`config.mk`:
```
export PLATFORM = ihp-sg13g2
export DESIGN_NAME = mult_share_arbiter
export DESIGN_NICKNAME = d
export VERILOG_FILES = /design/src/rtl/mult_share_arbiter.sv
export SDC_FILE = /design/constraint.sdc
export NUM_CORES = 1
export LEC_CHECK = 0
export ABC_CLOCK_PERIOD_IN_PS = 3200
export BUFFER_PORTS_ARGS = -buffer_cell sg13g2_buf_2
export CAP_MARGIN = 15
export CELL_PAD_IN_SITES_DETAIL_PLACEMENT = 0
export CELL_PAD_IN_SITES_GLOBAL_PLACEMENT = 1
export CORE_ASPECT_RATIO = 1.5
export CORE_MARGIN = 25
export CORE_UTILIZATION = 38
export CTS_CLUSTER_SIZE = 5
export DETAILED_ROUTE_END_ITERATION = 6
export GPL_TIMING_DRIVEN = 0
export PLACE_DENSITY_LB_ADDON = 0.1
export SLEW_MARGIN = 10
export SYNTH_ARGS = -nofsm -noshare
export SYNTH_HDL_FRONTEND = slang
export SYNTH_SLANG_ARGS = --single-unit
```
`constraint.sdc`:
```
create_clock -name clk -period 3.2 [get_ports clk]
set_clock_uncertainty 0.05 [all_clocks]
set_input_delay 0.64 -clock clk [delete_from_list [all_inputs] [get_ports clk]]
set_output_delay 0.64 -clock clk [all_outputs]
set_load 0.005 [all_outputs]
```
`src/rtl/mult_share_arbiter.sv`:
```
// Round-robin front end that time-shares one external approximate multiplier
// among NREQ requesters and returns id-tagged results through a stallable pipeline.
module mult_share_arbiter #(
    parameter int BITWIDTH = 8,
    parameter int NREQ     = 4,
    parameter int MUL_LAT  = 2,
    parameter int IDW      = $clog2(NREQ)
) (
    input  logic                     clk,
    input  logic                     rst_n,
    input  logic [NREQ-1:0]          req_valid,
    input  logic [NREQ*BITWIDTH-1:0] req_a,
    input  logic [NREQ*BITWIDTH-1:0] req_b,
    output logic [NREQ-1:0]          req_ready,
    output logic [BITWIDTH-1:0]      mul_a,
    output logic [BITWIDTH-1:0]      mul_b,
    input  logic [BITWIDTH-1:0]      mul_r,
    output logic                     rsp_valid,
    input  logic                     rsp_ready,
    output logic [IDW-1:0]           rsp_id,
    output logic [BITWIDTH-1:0]      rsp_r,
    output logic                     busy
);

    // Handshake: a transfer happens on any edge where valid & ready are both high;
    // ready never depends on the same requester's payload, only on valid and stall.
    logic                advance;
    logic                accept;
    logic                found;
    logic [IDW-1:0]      ptr;
    logic [IDW-1:0]      grant_idx;
    logic [NREQ-1:0]     grant;
    logic [BITWIDTH-1:0] sel_a;
    logic [BITWIDTH-1:0] sel_b;
    logic                busy_next;

    logic                s1_v;
    logic [IDW-1:0]      s1_id;
    logic [BITWIDTH-1:0] s1_a;
    logic [BITWIDTH-1:0] s1_b;

    logic [MUL_LAT:2]    st_v;
    logic [IDW-1:0]      st_id [2:MUL_LAT];
    logic [BITWIDTH-1:0] st_r  [2:MUL_LAT];

    assign advance = ~st_v[MUL_LAT] | rsp_ready;

    // Search upward from the pointer, wrapping past NREQ-1 back to 0.
    always_comb begin
        int j;
        j         = 0;
        found     = 1'b0;
        grant_idx = '0;
        grant     = '0;
        for (int off = 0; off < NREQ; off++) begin
            j = int'(ptr) + off;
            if (j >= NREQ) j = j - NREQ;
            if (!found && req_valid[j]) begin
                found     = 1'b1;
                grant_idx = IDW'(j);
            end
        end
        if (found) grant[grant_idx] = 1'b1;
    end

    always_comb begin
        sel_a = '0;
        sel_b = '0;
        for (int i = 0; i < NREQ; i++) begin
            if (IDW'(i) == grant_idx) begin
                sel_a = req_a[i*BITWIDTH +: BITWIDTH];
                sel_b = req_b[i*BITWIDTH +: BITWIDTH];
            end
        end
    end

    assign req_ready = (rst_n && advance) ? grant : '0;
    assign accept    = |req_ready;

    always_ff @(posedge clk or negedge rst_n) begin
        if (!rst_n) begin
            ptr <= '0;
        end else if (accept) begin
            ptr <= (grant_idx == IDW'(NREQ-1)) ? '0 : grant_idx + 1'b1;
        end
    end

    // Operand registers keep their old value on idle cycles so the multiplier stays quiet.
    always_ff @(posedge clk or negedge rst_n) begin
        if (!rst_n) begin
            s1_v  <= 1'b0;
            s1_id <= '0;
            s1_a  <= '0;
            s1_b  <= '0;
        end else if (advance) begin
            s1_v <= accept;
            if (accept) begin
                s1_id <= grant_idx;
                s1_a  <= sel_a;
                s1_b  <= sel_b;
            end
        end
    end

    always_ff @(posedge clk or negedge rst_n) begin
        if (!rst_n) begin
            st_v <= '0;
            for (int s = 2; s <= MUL_LAT; s++) begin
                st_id[s] <= '0;
                st_r[s]  <= '0;
            end
        end else if (advance) begin
            st_v[2]  <= s1_v;
            st_id[2] <= s1_id;
            st_r[2]  <= mul_r;
            for (int s = 3; s <= MUL_LAT; s++) begin
                st_v[s]  <= st_v[s-1];
                st_id[s] <= st_id[s-1];
                st_r[s]  <= st_r[s-1];
            end
        end
    end

    // busy reflects the stage valids as they will be after this edge.
    always_comb begin
        busy_next = accept | s1_v;
        for (int s = 2; s < MUL_LAT; s++) begin
            busy_next = busy_next | st_v[s];
        end
    end

    always_ff @(posedge clk or negedge rst_n) begin
        if (!rst_n) begin
            busy <= 1'b0;
        end else if (advance) begin
            busy <= busy_next;
        end
    end

    assign mul_a     = s1_a;
    assign mul_b     = s1_b;
    assign rsp_valid = st_v[MUL_LAT];
    assign rsp_id    = st_id[MUL_LAT];
    assign rsp_r     = st_r[MUL_LAT];

endmodule
```
Yosys cells after proc, flatten, opt, wreduce, memory -nomap -nowiden
Index checks and enable logic that the tools add are counted. W data, S select, Z words.

Register bits: 33. Latch bits: 0. RAM bits: 0. Bits in read-only memories: 0. Input port bits: 79. Output and inout bits: 32. Word-level logic and storage cells: 82. Memories: 0.

Add/subtract/negate cells: 8. Multiply operators: 0. Div/mod/pow operators: 0. Order comparisons: 10. Equal/unequal tests: 4. Shift operators: 0. Mux-type cells: 37. Bitwise gates (word level): 3. Reduce and logical (&&, ||, !) cells: 11.

Operators with widths (count): $lt A32 B4 Y1 const B (4); $mux W32 (4); $mux W8 (8); $mux W1 (13); $sub A3 B3 Y4 const B (3); $mux W2 (5); $ge A3 B3 Y1 const B (3); $bmux W1 S2 (4); $mux W4 (2); $add A2 B2 Y3 const B (2); $logic_and A1 B1 Y1 (5); $eq A2 B2 Y1 const A (2); $reduce_or A4 Y1 (1); $sub A2 B3 Y4 const B (1); $add A2 B1 Y3 const B (1); $ge A2 B3 Y1 const B (1); $logic_not A1 Y1 (3); $lt A2 B3 Y1 const B (1); $add A2 B1 Y2 const B (1); $demux W1 S2 (1); $eq A1 B2 Y1 const A (1); $eq A2 B2 Y1 const B (1); $ge A2 B1 Y1 const B (1); $logic_not A2 Y1 (1); other kinds (3) (4).

Longest topological paths before layout
Gate-level depths: netlist (run 1).

Depth in word-level cells: 23. Depth in mapped cells: 8. Gate-level depth less buffers: 5.

Least setup slack after synthesis (run 1)
No wires, ideal clock.

Path kind: in2out. From: input port req_valid[0]. To: output port req_ready[0]. Data arrival time: 1.331 ns. Data required time: 2.510 ns. Path slack: 1.179 ns. Cell stages on the path: 6. Path buffers: 2. Cell sequence: nor2b_1 and2_1 buf_4 nor3_2 buf_8 nor3_1.

Word-level cells in the longest chain between the ends: 19.

RTL lines: from (decl) (line 11) `input logic [NREQ-1:0] req_valid,`; $bmux W1 S2 (line 58) `if (!found && req_valid[j]) begin`; $mux W1 (not written as such) (2 in series) (line 58); $mux W1 (line 58); $logic_not A1 Y1 (line 58); $logic_and A1 B1 Y1 (line 58); $mux W1 (line 58); $logic_not A1 Y1 (line 58); $logic_and A1 B1 Y1 (line 58); [2 not listed]; $logic_and A1 B1 Y1 (line 58); $mux W2 (line 58); $lt A2 B3 Y1 (not written as such) / $ge A2 B1 Y1 (equally long branches) (line 63) `if (found) grant[grant_idx] = 1'b1;`; $logic_and A1 B1 Y1 (not written as such) (line 63); $mux W1 (not written as such) (line 63); $demux W1 S2 (line 63); $mux W4 (*) (line 63); $mux W4 (*) (line 77) `assign req_ready = (rst_n && advance) ? grant : '0;`; to (decl) (line 14) `output logic [NREQ-1:0] req_ready,`.

Mark *: on every way between the ends. The rest lies on a longest branch, timed or not. The select of a mux whose other input is x is not followed.

Worst setup path after layout (run 1)
From: input port req_valid[0]. To: output port req_ready[1].

The elaborated chain is that of the path after synthesis.

==> flow_summary.json, run 1 <==
{
  "outcome": "completed",
  "syn2layout_area_growth_pct": 39.4,
  "die_x_um": 127,
  "syn_nets": 272,
  "path_clk_slew_ps": 40,
  "grt_overflow": 0,
  "core.rowCount": 30,
  "cp_data_arrival_time_ps": 2110,
  "final_core_util_pct": 54.2,
  "crit_fanout": 8,
  "routabilityCongestion": 0.558,
  "drv_cap": 0,
  "fin_nets": 415,
  "slew_headroom_pct": 84.0,
  "ios": 111,
  "startpoint_type": "primary input",
  "layout_commonest_cell": "buf_2",
  "drc": 0,
  "grt_start_max_net_pins": 9,
  "pwr-share-clk_pct": 14.9,
  "path_class": "primary input to output pin",
  "die_y_um": 165,
  "hold_path.class": "flip-flop to flip-flop",
  "seqPwrFrac_pct": 53.0,
  "clock_latency_ps": 220,
  "synth_area_mm2": 0.00336,
  "core_mm2": 0.00865,
  "grt_setup_unrepaired": "no",
  "holdBufCountCts": 0,
  "ir_drop_mv": 1.98,
  "via_per_inst": 5.72,
  "dr_wl_metal3_um": 4660,
  "ctsRootBufferMaster": "buf_4",
  "grt_pass1_wl_um": 15500,
  "wl_per_cell_um": 31.2,
  "leakage_nw": 263,
  "wl_metal2_um": 5880,
  "dp_cells": 325,
  "drv_fanout": 0,
  "post-cts-setup-buffer-count": 0,
  "tap-cell-count": 0,
  "comb_power_share_pct": 32.1,
  "hpwlAfterDp_um": 8700,
  "htreeDepth": 3,
  "yosysUniqueCellTypes": 26,
  "cts_buffers": 9,
  "setup_tns_ps": 0,
  "syn_area_per_cell_um2": 17.4,
  "cts.path.max_buffers": 2,
  "cp-end-kind": "output pin",
  "grt_pass1_vias": 2135,
  "antenna_found_initial": 0,
  "die_area_mm2": 0.0209,
  "fmax_ghz": 0.357,
  "postRouteAntennaNets": 0,
  "io_buffer_count": 110,
  "dr_wl_metal4_um": 108,
  "p_switching_mw": 0.388,
  "grt_usage_pct": 7.07,
  "clock_sinks": 33,
  "fillCellCount": 566,
  "switching_share_pct": 26.5,
  "ys_warn_count": 1,
  "final-instance-count-excl-fill": 341,
  "cts_tree": "built",
  "finalMaxSlewViolations": 0,
  "drt-pass1-iter-count": 4,
  "initial_core_util_pct": 38.8,
  "hold_viol": 0,
  "period_needed_ps": 2800,
  "via_count": 1950,
  "ys_ff_latch": 33,
  "wl_um": 10700,
  "antennaDiodeCount": 0,
  "setup_violations": 0,
  "synth_cells": 193,
  "crit_required_ps": 2510,
  "top_layer": "Metal4",
  "dr.first_iter.drc_count": 106,
  "post_cts_resize_count": 0,
  "tightest_slew_ps": 400,
  "layout-drive-gt1-share_pct": 38.4,
  "seq_area_frac_synth_pct": 48.1,
  "power_density_mw_per_mm2": 313,
  "internal_power_mw": 1.08,
  "final_cell_mix": "114 x buf_2, 33 x dfrbpq_1, 29 x buf_1, 21 x nand2_1",
  "post-route-period-util_pct": 87.6
}
## layout make-up
class                   instances  area, um2  area share (%)
flip-flops and latches         33       1620            34.5
multi-input cells             141       1550            33.1
plain buffers                  15        172            3.68
repair buffers                132       1160            24.7
clock buffers                   9        131            2.79
inverters                       4       21.8           0.464
clock inverters                 7       38.1           0.813
## layer usage
| metal | GRT usage, % | vias up |
|---|---|---|
| Metal1 | - | 1029 |
| Metal2 | 18.1 | 893 |
| Metal3 | 11.0 | 28 |
| Metal4 | 0 | 0 |
| Metal5 | 0 | - |
## path summary, 6_finish.rpt
path / from / endpoint / slack (ps) / depth (start not counted)
setup reg to reg: ptr[0] / mul_a[0] / 1390 / 11
hold / removal: s1_id[1] / s1_id[1] / 250 / 2
min in group asynchronous: rst_n / ptr[1] / 760 / 2
max in group asynchronous: rst_n / mul_a[6] / 2010 / 3
setup / recovery: req_valid[0] / req_ready[1] / 400 / 12
hold reg to reg: s1_id[1] / s1_id[1] / 250 / 2
## registers in the layout (all words and copies together) (netlist names)
register and flops:
mul_b 8, rsp_valid 1, s1_v 1, rsp_id 2
s1_id 2, mul_a 8, rsp_r 8, busy 1
ptr 2
## cell families (layout without fill, tap and decap cells)
group | count (synthesis) | in the layout | synth area share [%]
compound gates | 56 | 56 | 18.1
simple gates | 73 | 73 | 21.6
xor+xnor | 1 | 1 | 0.432
buf+inv | 19 | 167 | 5.77
mux | 11 | 11 | 5.94
flops | 33 | 33 | 48.1
## through the flow
step	total power, mW	instance area [um2]	worst slack (ps)	hold slack (ps)
CTS	1.48	4690	394	248
finish	1.47	4690	398	249
global route	1.56	4690	280	276
global placement	1.23	4360	606	233
floorplan	1.02	3360	1180	216
detailed placement	1.26	4520	400	235
## synthesized netlist by cell type (all sizes together)
library cell / instances / area (um2)
a21o: 1 / 12.7
a21oi: 19 / 178
a221oi: 17 / 247
and2: 4 / 36.3
buf: 15 / 172
dfrbpq: 33 / 1620
inv: 4 / 21.8
mux2: 11 / 200
nand2: 21 / 152
nand2b: 2 / 18.1
nand3b: 1 / 12.7
nor2: 4 / 32.7
nor2b: 20 / 185
nor3: 3 / 34.5
nor4: 1 / 10.9
o21ai: 19 / 172
or3: 1 / 12.7
or4: 16 / 232
xnor2: 1 / 14.5
## critical path, stage by stage
cell and delay [ps]:
buf_2 60, nor2b_1 120, and2_1 110, buf_4 90, buf_1 160, or3_1 130
buf_2 80, buf_1 200, buf_2 150, buf_1 200, nor3_1 80, buf_2 100
## power by group through the flow
| stage | Clock, mW | Sequential, mW | Combinational, mW |
|---|---|---|---|
| 2_1_floorplan | 0 | 0.779 | 0.242 |
| 3_3_place_gp | 0 | 0.779 | 0.454 |
| 4_1_cts | 0.223 | 0.780 | 0.480 |
| 5_1_grt | 0.243 | 0.791 | 0.527 |
| 3_5_place_dp | 0 | 0.784 | 0.477 |
| 6_report | 0.218 | 0.778 | 0.471 |
Note: power is estimated with default switching activity, not from simulation.
==> run 2, diff against run 1 <==
Settings changed: CORE_MARGIN 25 to unset.
==> run 2 against run 1 <==
Against the previous run: total power shrank 0.58%; clock-buffer cell count stayed put; hold slack got worse by 7.4 ps; via count down 0.31%; register-to-register slack hardly changed; sequential cell count did not move; wire length down 7.9%; sequential share of layout area fell by 0.053 points; die area shrank 20%; fmax is 1.4% lower; core utilization is 0.084 points higher; critical path type unchanged.
==> flow_summary.json, run 2 (same netlist as run 1, synthesis figures left out) <==
{
  "outcome": "completed",
  "drc": 0,
  "grt_setup_unrepaired": "no",
  "hold_path.class": "flip-flop to flip-flop",
  "postRouteAntennaNets": 0,
  "setup_tns_ps": 0,
  "wl_um": 9810,
  "holdBufCountCts": 0,
  "dr.first_iter.drc_count": 68,
  "fin_nets": 416,
  "period_needed_ps": 2840,
  "syn2layout_area_growth_pct": 39.7,
  "fmax_ghz": 0.352,
  "final_core_util_pct": 54.3,
  "tap-cell-count": 0,
  "reg2reg_depth": 11,
  "crit_required_ps": 2510,
  "die_y_um": 150,
  "grt_pass1_wl_um": 14800,
  "slew_headroom_pct": 83.9,
  "cts_tree": "built",
  "dr_wl_metal4_um": 192,
  "final_area_mm2": 0.00470,
  "core_mm2": 0.00865,
  "crit_fanout": 8,
  "antenna_found_initial": 0,
  "grt_overflow": 0,
  "drv_cap": 0,
  "wl_per_cell_um": 28.7,
  "post-route-period-util_pct": 88.8,
  "holdWs_ps": 241,
  "post_cts_resize_count": 0,
  "dr_wl_metal3_um": 4280,
  "antennaDiodeCount": 0,
  "finalMaxSlewViolations": 0,
  "clock_latency_ps": 230,
  "io_buffer_count": 110,
  "r2r_start": "ptr[0]",
  "holdPathStages": 2,
  "cp_data_arrival_time_ps": 2150,
  "via_count": 1944,
  "hp-start": "s1_id[1]",
  "initial_core_util_pct": 38.8,
  "drv_fanout": 0,
  "r2r_end": "mul_a[3]",
  "tightest_slew_ps": 403,
  "path_class": "primary input to output pin",
  "drt-pass1-iter-count": 4,
  "path_clk_slew_ps": 40,
  "r2r_slack_ps": 1380,
  "top_layer": "Metal4",
  "grt_pass1_vias": 2161,
  "clock_sinks": 33,
  "startpoint_type": "primary input",
  "die_area_mm2": 0.0168,
  "hold_viol": 0,
  "layout-drive-gt1-share_pct": 38.3,
  "core.rowCount": 30,
  "via_per_inst": 5.68,
  "leakage_nw": 269,
  "power_density_mw_per_mm2": 310,
  "cts_buffers": 9,
  "ir_drop_mv": 3.24,
  "setup_violations": 0,
  "htreeDepth": 3,
  "holdPathEnd": "s1_id[1]",
  "place_area_mm2": 0.00453,
  "wl_metal2_um": 5340,
  "layout_commonest_cell": "buf_2",
  "cts.path.max_buffers": 2,
  "cp-end-kind": "output pin",
  "hpwlAfterDp_um": 7890,
  "ctsRootBufferMaster": "buf_4",
  "die_x_um": 112,
  "final_cell_mix": "114 x buf_2, 33 x dfrbpq_1, 30 x buf_1, 21 x nand2_1",
  "ios": 111,
  "grt_start_max_net_pins": 9,
  "grt_usage_pct": 8.47,
  "post-cts-setup-buffer-count": 0,
  "routabilityCongestion": 0.549
}
run 2: cell types whose count changed in the layout (fill, tap and decap cells not counted), sizes merged:
cell,change
buf,+1
run 2: worst max path at each step:
stage	start	endpoint	slack [ps]	cells after the start
2_1_floorplan	req_valid[0]	req_ready[0]	1180	6
3_3_place_gp	rst_n	req_ready[0]	600	6
3_5_place_dp	req_valid[0]	req_ready[1]	410	12
4_1_cts	req_valid[0]	req_ready[1]	400	12
5_1_grt	req_valid[0]	req_ready[1]	240	12
6_report	req_valid[0]	req_ready[1]	360	12
run 2: power breakdown:
| part | switching, mW | total (mW) | internal [mW] |
|---|---|---|---|
| combinational | 0.228 | 0.464 | 0.237 |
| sequential | 0.0438 | 0.776 | 0.732 |
| clock | 0.108 | 0.218 | 0.110 |
run 2: critical path, cell delays in order:
cell and delay (ps):
buf_2 60, nor2b_1 120, and2_1 110, buf_4 80, buf_1 150, or3_1 130, buf_2 80, buf_1 220
buf_2 160, buf_1 190, nor3_1 80, buf_2 100
run 2: per-layer routing:
metal	GRT usage (%)	vias up
Metal4	0	0
Metal5	0	-
Metal2	21.8	870
Metal3	13.2	38
Metal1	-	1036
run 2: layout make-up:
class                           instances  area [um2]
Buffer                                 15         172
Clock buffer                            9         131
Clock inverter                          7        38.1
Fill cell                             539        3960
Inverter                                4        21.8
Multi-Input combinational cell        141        1550
Sequential cell                        33        1620
Timing Repair Buffer                  133        1160
run 2: stage by stage:
| step | instances | setup slack [ps] | power (mW) |
|---|---|---|---|
| 3_3_place_gp | 303 | 600 | 1.22 |
| 4_1_cts | 342 | 404 | 1.47 |
| 5_1_grt | 342 | 240 | 1.55 |
| 2_1_floorplan | 193 | 1180 | 1.02 |
| 3_5_place_dp | 326 | 413 | 1.25 |
| 6_report | 342 | 358 | 1.46 |
==> run 3, diff against run 2 <==
Settings changed: ABC_AREA set to 1, CORE_UTILIZATION 38 to 39.
==> run 3 against run 2 <==
Against the previous run: final area rose by 14%; die area rose by 12%; clock-buffer cell count did not move.
==> flow_summary.json, run 3 <==
{
  "cts_buffers": 9,
  "hold_path.class": "flip-flop to flip-flop",
  "synth_cells": 290,
  "outcome": "completed",
  "die_y_um": 159,
  "finalMaxSlewViolations": 0,
  "routabilityCongestion": 0.565,
  "grt_overflow": 0,
  "wl_per_cell_um": 26.7,
  "postRouteAntennaNets": 0,
  "clock_latency_ps": 220,
  "startpoint_type": "flip-flop",
  "synth_area_mm2": 0.00401,
  "holdBufCountCts": 0,
  "via_per_inst": 5.45,
  "setup_tns_ps": 0,
  "via_count": 2388,
  "layout-drive-gt1-share_pct": 34.9,
  "period_needed_ps": 2960,
  "crit_fanout": 8,
  "synth.most_common_cell": "nand2_1",
  "antennaDiodeCount": 0,
  "layout_commonest_cell": "buf_2",
  "wl_um": 11700,
  "setup_violations": 0,
  "tightest_slew_ps": 288,
  "dr.first_iter.drc_count": 172,
  "cp_data_arrival_time_ps": 2270,
  "ys_ff_latch": 33,
  "drt-pass1-iter-count": 4,
  "drv_cap": 0,
  "seq_area_frac_synth_pct": 40.3,
  "yosys.area.top_type": "dfrbpq_1",
  "yosysUniqueCellTypes": 27,
  "antenna_found_initial": 0,
  "yosys-top-cells-area": "dfrbpq_1 40%, nand2_1 11%, nand3_1 10%, nor2_1 6.2%, nor2b_1 4.8%",
  "syn2layout_area_growth_pct": 33.1,
  "dr_wl_metal3_um": 4820,
  "post-route-period-util_pct": 92.6,
  "die_area_mm2": 0.0188,
  "core.rowCount": 32,
  "fin_nets": 512,
  "slew_headroom_pct": 88.5,
  "initial_core_util_pct": 40.4,
  "io_buffer_count": 110,
  "drv_fanout": 0,
  "syn_area_per_cell_um2": 13.8,
  "ys_warn_count": 1,
  "grt_start_max_net_pins": 9,
  "clock_sinks": 33,
  "core_mm2": 0.00993,
  "grt_setup_unrepaired": "no",
  "tap-cell-count": 0,
  "hpwlAfterDp_um": 9900,
  "wl_metal2_um": 6700,
  "die_x_um": 118,
  "synthFlopType": "dfrbpq_1",
  "ios": 111,
  "final_cell_mix": "113 x buf_2, 62 x nand2_1, 46 x nand3_1, 34 x nor2_1, 33 x dfrbpq_1",
  "cts_tree": "built",
  "crit_required_ps": 2510,
  "grt_pass1_wl_um": 17700,
  "grt_usage_pct": 8.84,
  "fmax_ghz": 0.337,
  "synth_common_cells": "62 x nand2_1, 46 x nand3_1, 34 x nor2_1, 33 x dfrbpq_1, 21 x nor2b_1",
  "synth_top_area_share_pct": 40.3,
  "path_class": "flip-flop to output pin",
  "dr_wl_metal4_um": 149,
  "drc": 0,
  "cp-end-kind": "output pin",
  "fillCellCount": 608,
  "grt_pass1_vias": 2522,
  "syn_nets": 369,
  "path_clk_slew_ps": 40,
  "ctsRootBufferMaster": "buf_4",
  "cts.path.max_buffers": 2,
  "hold_viol": 0,
  "htreeDepth": 3
}
==> run 3: changes by cell type in the layout (fill, tap and decap cells not counted), moves of 16 or more <==
cell	change
a221oi_1	-17
nand2_1	+41
nand3_1	+46
nor2_1	+31
o21ai_1	-17
or4_1	-16
==> run 3: cells by family after synthesis <==
family / share of synthesized area [%]
AO/OA/AOI/OAI: 5.34
buffers and inverters: 8.82
XOR/XNOR: 0.724
AND/OR/NAND/NOR: 40.3
flip-flops: 40.3
multiplexers: 4.52
==> run 3: worst max-delay path: stages (launching register included) <==
cell	delay (ps)
dfrbpq_1	250
buf_16	110
buf_1	170
xnor2_1	160
nor2_1	130
nor2_2	80
nand2_1	40
nand3_1	80
nand2_2	90
buf_8	90
buf_1	190
buf_4	170
buf_1	190
nand2_1	100
nor2_1	90
buf_2	100
==> run 3: cell type report <==
type,count,area (um2),area share (%)
timing repair buffer,132,1160,21.7
buffer,16,259,4.86
sequential,33,1620,30.3
clock buffer,9,131,2.45
multi-input combinational,225,2040,38.2
clock inverter,7,38.1,0.714
inverter,16,94.3,1.77
==> run 3: timing repair <==
item,CTS,global route
endpoints found under the setup margin,0,1
setup buffers,0,0
resized for setup,0,1
==> run 3: final timing paths <==
| check | cells after the start | startpoint | slack [ps] | to |
|---|---|---|---|---|
| setup reg to reg | 16 | ptr[0] | 970 | mul_a[6] |
| setup / recovery | 15 | ptr[0] | 240 | req_ready[0] |
| hold reg to reg | 2 | s1_id[1] | 260 | s1_id[1] |
| min in group asynchronous | 2 | rst_n | 730 | ptr[1] |
| hold / removal | 2 | s1_id[1] | 260 | s1_id[1] |
| max in group asynchronous | 4 | rst_n | 1730 | rsp_r[4] |
==> run 3: per-stage QoR <==
step	cells	worst slack (ps)	instance area, um2	util, %	hold WS [ps]
2_1_floorplan	290	1080	4010	-	231
4_1_cts	438	181	5340	53.7	256
3_3_place_gp	400	483	5010	50.4	238
6_report	438	236	5340	53.8	255
3_5_place_dp	422	287	5170	52.0	243
5_1_grt	438	13.6	5340	53.8	284
==> run 3: per-layer routing <==
metal / part of all wire, % / global-route usage, % / vias up
Metal5: 0 / 0 / -
Metal4: 1.3 / 0 / 0
Metal3: 41 / 12.4 / 30
Metal2: 57 / 24.3 / 1100
Metal1: - / - / 1258
Power of run 3 is left out: the tool's default activity adds up to more than one toggle a clock period on the data nets, which glitch-free logic cannot reach.
